<file path="config.mk">
export PLATFORM = ihp-sg13g2
export DESIGN_NAME = snoop_bus_arbiter_rr
export DESIGN_NICKNAME = d
export VERILOG_FILES = /design/src/rtl/snoop_bus_arbiter_rr.sv
export SDC_FILE = /design/constraint.sdc
export NUM_CORES = 1
export LEC_CHECK = 0
export BUFFER_PORTS_ARGS = -buffer_cell sg13g2_buf_2
export CORE_AREA = 18 18 81 84
export CTS_BUF_LIST = sg13g2_buf_8 sg13g2_buf_16
export DETAILED_ROUTE_END_ITERATION = 6
export DIE_AREA = 0 0 99 102
export SYNTH_ARGS = -nofsm -noshare
export SYNTH_HDL_FRONTEND = slang
export SYNTH_SLANG_ARGS = --single-unit
</file>
<file path="constraint.sdc">
create_clock -name clk -period 1.2 [get_ports clk]
set_input_delay 0.18 -clock clk [delete_from_list [all_inputs] [get_ports clk]]
set_output_delay 0.18 -clock clk [all_outputs]
set_load 0.005 [all_outputs]
</file>
<file path="src/rtl/snoop_bus_arbiter_rr.sv">
// Round-robin snoop bus arbiter with one dead turnaround cycle between bus owners.
// Define SNOOP_ARB_TIMEOUT_EN to bound each tenure to MAX_HOLD grant cycles.
module snoop_bus_arbiter_rr #(
    parameter int unsigned NUM_REQ  = 4,
    parameter int unsigned MAX_HOLD = 16
) (
    input  logic               clk,
    input  logic               reset_n,
    input  logic [NUM_REQ-1:0] Bus_req,
    output logic [NUM_REQ-1:0] Bus_grant,
    output logic [1:0]         Grant_id,
    output logic               Bus_busy,
    output logic               Arb_timeout
);

    if (NUM_REQ != 4 || MAX_HOLD < 2) begin : g_param_check
        $error("snoop_bus_arbiter_rr: NUM_REQ must be 4 and MAX_HOLD at least 2");
    end

    typedef enum logic [1:0] {StIdle, StGrant, StTurn} state_e;

    state_e     state;
    logic [1:0] rr_ptr;
    logic [1:0] winner;
    logic       any_req;
    logic       hold_expired;

`ifdef SNOOP_ARB_TIMEOUT_EN
    localparam int unsigned HoldW = $clog2(MAX_HOLD);
    logic [HoldW-1:0] hold_cnt;
    assign hold_expired = (hold_cnt == HoldW'(MAX_HOLD - 1));
`else
    assign hold_expired = 1'b0;
    assign Arb_timeout  = 1'b0;
`endif

    assign any_req = |Bus_req;

    // Scan farthest-first so the requester closest to rr_ptr is the last (winning) assignment.
    always_comb begin
        winner = rr_ptr;
        for (int k = 3; k >= 0; k--) begin
            if (Bus_req[rr_ptr + 2'(k)]) begin
                winner = rr_ptr + 2'(k);
            end
        end
    end

    // Grant_id doubles as the owner register; it is only meaningful while Bus_busy is set.
    always_ff @(posedge clk or negedge reset_n) begin
        if (!reset_n) begin
            state     <= StIdle;
            rr_ptr    <= 2'd0;
            Bus_grant <= '0;
            Grant_id  <= 2'd0;
            Bus_busy  <= 1'b0;
`ifdef SNOOP_ARB_TIMEOUT_EN
            hold_cnt    <= '0;
            Arb_timeout <= 1'b0;
`endif
        end else begin
`ifdef SNOOP_ARB_TIMEOUT_EN
            Arb_timeout <= 1'b0;
`endif
            unique case (state)
                StIdle, StTurn: begin
                    if (any_req) begin
                        state     <= StGrant;
                        Bus_grant <= NUM_REQ'(1) << winner;
                        Grant_id  <= winner;
                        Bus_busy  <= 1'b1;
`ifdef SNOOP_ARB_TIMEOUT_EN
                        hold_cnt  <= '0;
`endif
                    end else begin
                        state     <= StIdle;
                        Bus_grant <= '0;
                        Bus_busy  <= 1'b0;
                    end
                end
                StGrant: begin
                    if (!Bus_req[Grant_id] || hold_expired) begin
                        state     <= StTurn;
                        Bus_grant <= '0;
                        Bus_busy  <= 1'b0;
                        rr_ptr    <= Grant_id + 2'd1;
`ifdef SNOOP_ARB_TIMEOUT_EN
                        Arb_timeout <= Bus_req[Grant_id];
`endif
                    end
`ifdef SNOOP_ARB_TIMEOUT_EN
                    else begin
                        hold_cnt <= hold_cnt + 1'b1;
                    end
`endif
                end
                default: begin
                    state     <= StIdle;
                    Bus_grant <= '0;
                    Bus_busy  <= 1'b0;
                end
            endcase
        end
    end

endmodule

</file>
==> results of run 1 <==
-- final timing paths --
| path | startpoint | to | slack (ns) |
|---|---|---|---|
| max | Grant_id[1]$_DFFE_PN0P_ | Bus_grant[3]$_DFFE_PN0P_ | 0.21 |
| min | reset_n | Bus_grant[0]$_DFFE_PN0P_ | 0.28 |
| min reg2reg | Bus_grant[2]$_DFFE_PN0P_ | Bus_grant[2]$_DFFE_PN0P_ | 0.29 |
| max reg2reg | Grant_id[1]$_DFFE_PN0P_ | Bus_grant[3]$_DFFE_PN0P_ | 0.21 |
| max in group asynchronous | reset_n | Grant_id[1]$_DFFE_PN0P_ | 0.71 |
| min in group clk | Bus_grant[2]$_DFFE_PN0P_ | Bus_grant[2]$_DFFE_PN0P_ | 0.29 |
-- state kept, by name, summed over array words and instances, names as in the netlist --
register,count
state,2
Bus_grant,4
Grant_id,2
rr_ptr,2
-- power by group --
| part | switching, mW | total, mW | internal [mW] |
|---|---|---|---|
| combinational | 0.200 | 0.440 | 0.240 |
| clock | 0.0791 | 0.263 | 0.184 |
| sequential | 0.0751 | 0.745 | 0.670 |
| total | 0.354 | 1.45 | 1.09 |
-- metal layers --
metal | share of wire [%] | wire [µm]
Metal4 | 2.0 | 33
Metal3 | 33 | 545
Metal5 | 0 | 0
Metal2 | 65 | 1070
-- area by class of cell --
class                      instances  area (µm²)
fill                             284        2870
sequential                        10         490
multi-input combinational         40         425
timing repair buffer              13         116
clock buffer                       3        70.8
inverter                           5        30.8
tie                                1        7.26
-- synth_stat cells (all sizes together) --
cell type  instances  area [µm²]
a21o               1        12.7
a21oi              1        9.07
a221oi             1        14.5
a22oi              1        10.8
and2               1        9.07
buf                1        7.26
dfrbpq            10         490
inv                5        30.8
mux2               2        38.1
mux4               1        38.1
nand2              8        61.7
nand2b             6        59.9
nor2               1        7.26
nor2b              4        39.9
nor3               1        9.07
o21ai              9        81.6
or2                2        18.1
tielo              1        7.26
xor2               1        14.5
-- critical path: stages (launching register included) --
cell and delay, ns:
dfrbpq_1 0.23, mux4_1 0.27, and2_1 0.14, inv_2 0.05, nand2_2 0.06, o21ai_1 0.10
-- placed cells by master, fill, tap and decap left out, drive strengths merged --
cell,count
mux4,1
a22oi,1
tielo,1
nor2,1
nor2b,4
xor2,1
dfrbpq,10
buf,16
nand2b,6
and2,1
nand2,8
or2,2
a221oi,1
a21o,1
a21oi,1
mux2,2
inv,5
nor3,1
o21ai,9
-- kinds of logic (layout without fill, tap and decap cells) --
logic type | Yosys count | after routing | share of synthesized area, %
AOI/OAI and AO/OA | 13 | 13 | 13.4
xor gates and xnor gates | 1 | 1 | 1.51
buffers and inverters | 6 | 21 | 3.97
DFF | 10 | 10 | 51.0
muxes | 3 | 3 | 7.94
other | 1 | 1 | 0.756
and+or+nand+nor | 23 | 23 | 21.4
==> results.toml, run 1 <==
[synthesis]
ys_warn_count = 1
syn-num-nets = 63
syn_inst = 57
syn_area_um2 = 960
synth.distinct_cells = 24
ys_seq_elements = 10
yosysSeqAreaShare_pct = 51.0
avgSynthCellArea_um2 = 16.8

[setup_path]
critPathArrivalTime_ns = 0.98
setup.worst_path.end_class = "flop"
reg2reg_depth = 5
cp.required_ns = 1.19
crit_path_start_kind = "flop"
path_class = "reg2reg"
path_max_fanout = 5

[layout]
nNetsFinal = 80
final_cell_area_um2 = 1140
drive_gt1_share_pct = 29.2
fin_util_pct = 28.4
final_cells = 72
n_antenna_cell = 0
areaGrowthSynthToFinish_pct = 18.7

[global_route]
grt.busiest_layer = "Metal2"
track_usage_pct = 2.54
grt_util_metal3_pct = 3.01
use_metal4_pct = 0
grt_pass1_vias = 453
grt_use_metal2_pct = 7.66
grt_pass1_wl_mm = 2.71
overflow = 0
grt_max_degree = 7
antenna_found_initial = 0

[placed_design]
routabilityCongestion = 0.451
dp_cells = 69
pre_cts_ws_ns = 0.191
io_buffers = 12
place_area_um2 = 1070
place_hpwl_mm = 1.40

[floorplanning]
io_pins = 14
die_x_um = 99
core_area_um2 = 4010
dieArea_um2 = 10100
tap-cell-count = 0
num_rows = 17
die_h_um = 102
start_util_pct = 23.9

[routing]
first_pass_iters = 4
wl_per_cell_um = 22.9
first_iter_violations = 23
totalWireLength_mm = 1.65
ant_nets = 0
vias = 420
viasPerCell = 5.83
route.detailed.drc = 0

[cts]
cts_buffers = 3
cts_hold_buf = 0
clk_latency_ns = 0.12
cts_tree = "done"
numClockSinks = 10
cts_post_setup_buffers_inserted = 0
clk_pin_slew_ns = 0.02
cts_root_buffer = "buf_8"
htreeDepth = 1
max-clock-path-buffers = 2
cts.repair.resized = 0

[timing]
fmax_mhz = 1010
hold_ws_ns = 0.277
slew_violations = 0
tns_ns = 0
drv_fanout = 0
hold_violations = 0
layout_min_cycle_time_ns = 0.988
worst_slew_pin_slew_ns = 0.227
setup_violations = 0
post-route-period-util_pct = 82.3
rsz0062_at_grt = "no"
max-slew-margin-rel_pct = 90.9
layout_setup_ws_ns = 0.212
fin_skew_ns = 0.000205

[run]
maxCapViolations = 0

[power]
power.leakage_nw = 183
ir_drop_uv = 4520
power.density_nw_per_um2 = 1270
power.total_mw = 1.45

[hold_path]
hold_path.class = "in2async"

[run_status]
outcome = "finished, final reports clean"
Note: power is estimated with default switching activity, not from simulation.
==> inputs of run 2 (changes only) <==
--- a/config.mk
+++ b/config.mk
@@ -5,6 +5,7 @@
 export SDC_FILE = /design/constraint.sdc
 export NUM_CORES = 1
 export LEC_CHECK = 0
+export ABC_AREA = 1
 export BUFFER_PORTS_ARGS = -buffer_cell sg13g2_buf_2
 export CORE_AREA = 18 18 81 84
 export CTS_BUF_LIST = sg13g2_buf_8 sg13g2_buf_16
==> constraint.sdc (replaced) <==
create_clock -name clk -period 0.9 [get_ports clk]
set_input_delay 0.135 -clock clk [delete_from_list [all_inputs] [get_ports clk]]
set_output_delay 0.135 -clock clk [all_outputs]
set_load 0.005 [all_outputs]
==> run 2 against run 1 <==
  * The run now ends with negative setup slack unresolved
  * Non-clock buffer count rose by 13
  * Synthesized area rose by 34%
  * Combinational power grew to 2.9 times the previous value
  * Die area unchanged
  * Worst hold slack worse by 0.087 ns
  * Global-route usage is 1.1 points higher
  * Utilization is 9.6 points higher
==> results.toml, run 2 <==
[placed_design]
routabilityCongestion = 0.439
place_hpwl_mm = 2.01
io_buffers = 12
dp_cells = 120
place_area_um2 = 1430
pre_cts_ws_ns = -0.172

[setup_path]
cp.required_ns = 0.91
setup.worst_path.end_class = "flop"
crit_path_start_kind = "flop"
path_class = "reg2reg"
path_max_fanout = 7
critPathLaunch = "rr_ptr[0]$_DFFE_PN0P_"
critPathArrivalTime_ns = 1.08
regToRegStartpoint = "rr_ptr[0]$_DFFE_PN0P_"

[floorplanning]
core_area_um2 = 4010
dieArea_um2 = 10100
start_util_pct = 32.1
die_x_um = 99
tap-cell-count = 0
io_pins = 14
num_rows = 17
die_h_um = 102

[timing]
layout_setup_ws_ns = -0.173
layout_min_cycle_time_ns = 1.07
setup_violations = 6
max-slew-margin-rel_pct = 92.3
fmax_mhz = 932
worst_slew_pin_slew_ns = 0.193
hold_violations = 0
slew_violations = 0
rsz0062_at_grt = "yes"
post-route-period-util_pct = 119
fin_skew_ns = 0.00113
drv_fanout = 0

[run_status]
outcome = "complete, but fails checks"
violations = "negative setup slack"

[layout]
nNetsFinal = 131
areaGrowthSynthToFinish_pct = 18.6
final_cell_area_um2 = 1530
regMostFlops = "Bus_grant"
final_common_cell = "nand2_1"
drive_gt1_share_pct = 29.8
final_cell_mix = "nand2_1, buf_2, nor2_1, nand2_2, buf_1"
largest_reg_flops = 4
n_antenna_cell = 0
final_cells = 124

[routing]
route.detailed.drc = 0
totalWireLength_mm = 2.43
first_pass_iters = 4
first_iter_violations = 24
ant_nets = 0
wl_metal3_um = 887
vias = 654
wl_metal2_mm = 1.52
metal4_length_um = 29
viasPerCell = 5.27
wl_per_cell_um = 19.6

[synthesis]
yosys-top-cells-area = "dfrbpq_1, nand2_1, nor2_1, nand2_2, nand3_1"
synth.largest_area_cell = "dfrbpq_1"
yosysSeqAreaShare_pct = 38.1
syn_inst = 97
ys_warn_count = 1
yosys.area.top_type_share_pct = 38.1
avgSynthCellArea_um2 = 13.3
synth.distinct_cells = 24
ys_top_cells_by_count = "nand2_1, nor2_1, dfrbpq_1"
ys_seq_elements = 10
syn-num-nets = 103
syn_area_um2 = 1290
ys.flop_type = "dfrbpq_1"
yosysMostFrequentCell = "nand2_1"

[cts]
clk_latency_ns = 0.13
clk_pin_slew_ns = 0.03
cts_hold_buf = 0
cts_buffers = 3
cts_tree = "done"
cts_root_buffer = "buf_8"
htreeDepth = 1
max-clock-path-buffers = 2
numClockSinks = 10
cts_post_setup_buffers_inserted = 0

[run]
maxCapViolations = 0

[global_route]
antenna_found_initial = 0
overflow = 0
grt_pass1_wl_mm = 4.05
track_usage_pct = 3.62
grt_max_degree = 9
grt_pass1_vias = 658

[power]
power.density_nw_per_um2 = 1710
ir_drop_uv = 17300
power.leakage_nw = 161

[hold_path]
hold_path.class = "in2async"
run 2: path summary, 6_finish.rpt:
check	endpoint	slack, ns	cells after the start
min in group clk	Bus_grant[3]$_DFFE_PN0P_	0.29	2
worst min register to register	Bus_grant[3]$_DFFE_PN0P_	0.29	2
worst max register to register	Bus_grant[2]$_DFFE_PN0P_	-0.17	8
max in group asynchronous	Bus_grant[1]$_DFFE_PN0P_	0.51	2
worst min-delay path	state[1]$_DFFE_PN0P_	0.19	1
worst max-delay path	Bus_grant[2]$_DFFE_PN0P_	-0.17	8
run 2: through the flow:
| stage | total power, mW | setup TNS, ns | hold WS (ns) | utilization, % |
|---|---|---|---|---|
| after detailed placement | 2.19 | -0.943 | 0.287 | 35.6 |
| after global placement | 2.13 | -0.677 | 0.289 | 35.6 |
| after CTS | 2.59 | -0.844 | 0.189 | 37.7 |
| after floorplan | 1.92 | -0.185 | 0.232 | - |
| final | 2.62 | -0.859 | 0.190 | 38.1 |
| after global routing | 2.83 | -1.64 | 0.187 | 38.1 |
run 2: report_power, final:
group | internal, mW | switching (mW)
combinational | 0.524 | 0.751
clock | 0.249 | 0.121
sequential | 0.864 | 0.105
total | 1.64 | 0.978
run 2: cell type report:
type / count / area, µm²
clock buffers: 3 / 70.8
multi-input cells: 75 / 675
repair buffers: 26 / 218
clock inverters: 1 / 5.44
fillers: 272 / 2480
tie cells: 1 / 7.26
inverters: 8 / 58.1
flip-flops and latches: 10 / 492
run 2: per-layer routing:
| metal | up-vias | part of all wire, % | track usage, % |
|---|---|---|---|
| Metal4 | 0 | 1.2 | 0 |
| Metal5 | - | 0 | 0 |
| Metal2 | 276 | 62 | 10.4 |
| Metal1 | 366 | - | - |
| Metal3 | 12 | 36 | 4.68 |
run 2: timing repair:
item / CTS / global route
gates resized for setup: 3 / 3
pin swaps: 3 / 4
endpoints found under the setup margin: 9 / 9
run 2: cells by family (layout without fill, tap and decap cells):
family	after synthesis	in the layout	share of synthesized area [%]
DFF	10	10	38.1
AOI/OAI and AO/OA	11	11	8.46
buffers and inverters	11	38	10.4
xor gates and xnor gates	3	3	3.39
other	1	1	0.564
and+or+nand+nor	61	61	39.1
run 2: worst max-delay path, stage by stage, from the launching register on:
cell and delay, ns:
dfrbpq_2 0.24, xnor2_1 0.15, a21oi_1 0.15, nor2_2 0.07, nand2_2 0.05, nand3_1 0.10, nand2_2 0.07, nand3_1 0.08
nand2_1 0.04
==> inputs of run 3 (changes only) <==
==> constraint.sdc (replaced) <==
create_clock -name clk -period 1.1 [get_ports clk]
set_input_delay 0.165 -clock clk [delete_from_list [all_inputs] [get_ports clk]]
set_output_delay 0.165 -clock clk [all_outputs]
set_load 0.005 [all_outputs]
==> run 3 against run 2 <==
  * Combinational power fell by 21%
  * Critical path type unchanged
  * Wire length is 6.4% lower
  * First-iteration DRC count up 33%
  * The run now ends clean
==> results.toml, run 3 (synthesis gave the netlist of run 2 again) <==
[cts]
cts_root_buffer = "buf_8"
cts_tree = "done"
cts_hold_buf = 0
cts.repair.resized = 0
htreeDepth = 1
numClockSinks = 10
clk_latency_ns = 0.12
max-clock-path-buffers = 2
cts_post_setup_buffers_inserted = 0
clk_pin_slew_ns = 0.02
cts_buffers = 3

[placed_design]
place_hpwl_mm = 1.85
io_buffers = 12
pre_cts_ws_ns = 0.0420
routabilityCongestion = 0.451
place_area_um2 = 1370

[setup_path]
crit_family = "simple AND/OR/NAND/NOR gates"
critPathSlowestCell = "dfrbpq_1"
critPathArrivalTime_ns = 1.05
regToRegStartpoint = "rr_ptr[0]$_DFFE_PN0P_"
critPathLaunch = "rr_ptr[0]$_DFFE_PN0P_"
path_max_fanout = 8
critPathMaxStageDelay_ns = 0.18
worst-path-buf-inv = 3
endpoint = "Bus_grant[2]$_DFFE_PN0P_"
crit_path_start_kind = "flop"
path_depth = 11
path_class = "reg2reg"
r2r_setup_slack_ns = 0.05
reg2reg_depth = 11
r2r_end = "Bus_grant[2]$_DFFE_PN0P_"
setup.worst_path.end_class = "flop"
cp_cell_sequence = "buf_8, inv_8, nor2_2, nor2_1, nand2_1, inv_1, nor2_2, nand3_1, nand2_2, nand3_1, nand2_1"
cp.required_ns = 1.11

[floorplanning]
tap-cell-count = 0
dieArea_um2 = 10100
num_rows = 17
start_util_pct = 32.1
core_area_um2 = 4010
die_x_um = 99
io_pins = 14
die_h_um = 102

[power]
power.density_nw_per_um2 = 1410
power.leakage_nw = 166
ir_drop_uv = 8120
power.total_mw = 2.07

[timing]
slew_violations = 0
worst_slew_pin_slew_ns = 0.190
rsz0062_at_grt = "yes"
layout_min_cycle_time_ns = 1.05
hold_ws_ns = 0.271
setup_violations = 0
layout_setup_ws_ns = 0.0542
post-route-period-util_pct = 95.1
drv_fanout = 0
fmax_mhz = 956
max-slew-margin-rel_pct = 92.4
fin_skew_ns = 0.000222
hold_violations = 0

[global_route]
grt_pass1_wl_mm = 3.59
antenna_found_initial = 0
grt_pass1_vias = 612
overflow = 0
grt_max_degree = 9
track_usage_pct = 3.21

[run]
maxCapViolations = 0

[layout]
largest_reg_flops = 4
regMostFlops = "Bus_grant"
fill_cells = 267
n_antenna_cell = 0
nNetsFinal = 122
final_common_cell = "nand2_1"
final_cell_area_um2 = 1470
final_cell_mix = "nand2_1, buf_2, nor2_1, dfrbpq_1, nand2_2"
areaGrowthSynthToFinish_pct = 14.5
drive_gt1_share_pct = 31.6
fin_util_pct = 36.7

[routing]
wl_metal3_um = 851
totalWireLength_mm = 2.28
ant_nets = 0
metal4_length_um = 156
wl_per_cell_um = 20.0
first_pass_iters = 4
vias = 644
viasPerCell = 5.65
route.detailed.drc = 0
wl_metal2_mm = 1.27
routed.top_layer = "Metal4"
first_iter_violations = 32

[hold_path]
hold_path.class = "in2async"

[run_status]
outcome = "finished, final reports clean"
[run 3: per-stage QoR]
| step | std cells | TNS (ns) |
|---|---|---|
| 6_report | 114 | 0 |
| 5_1_grt | 114 | -0.140 |
| 4_1_cts | 114 | 0 |
| 3_5_place_dp | 111 | 0 |
| 3_3_place_gp | 111 | 0 |
| 2_1_floorplan | 97 | 0 |
[run 3: cell type report]
type                    count  area, µm²  share of cell area (%)
tie cells                   1       7.26                   0.493
clock buffers               3       70.8                    4.80
multi-input cells          75        684                    46.4
flip-flops and latches     10        492                    33.4
inverters                   8       58.1                    3.94
repair buffers             17        161                    11.0
[run 3: worst register-to-register path, stage by stage (launching register included)]
cell,delay [ns]
dfrbpq_1,0.18
buf_8,0.09
inv_8,0.03
nor2_2,0.07
nor2_1,0.05
nand2_1,0.06
inv_1,0.07
nor2_2,0.09
nand3_1,0.11
nand2_2,0.07
nand3_1,0.08
nand2_1,0.04
[run 3: routing by layer]
metal	vias up	track usage [%]
Metal5	-	0
Metal4	0	0.423
Metal3	25	4.27
Metal2	275	8.65
Metal1	344	-
[run 3: how the worst min path moves through the flow]
| stage | to | slack [ns] | cells after the start |
|---|---|---|---|
| after global placement | Bus_grant[3]$_DFFE_PN0P_ | 0.29 | 2 |
| after global routing | Bus_grant[1]$_DFFE_PN0P_ | 0.27 | 1 |
| after floorplan | Bus_grant[0]$_DFFE_PN0P_ | 0.26 | 0 |
| after CTS | state[0]$_DFFE_PN0P_ | 0.27 | 1 |
| final | Bus_grant[1]$_DFFE_PN0P_ | 0.27 | 1 |
| after detailed placement | Bus_grant[0]$_DFFE_PN0P_ | 0.29 | 2 |
[run 3: report_power, final]
group          total [mW]  switching [mW]  internal (mW)
clock network       0.285          0.0844          0.200
logic                1.01           0.594          0.415
registers           0.781          0.0734          0.707
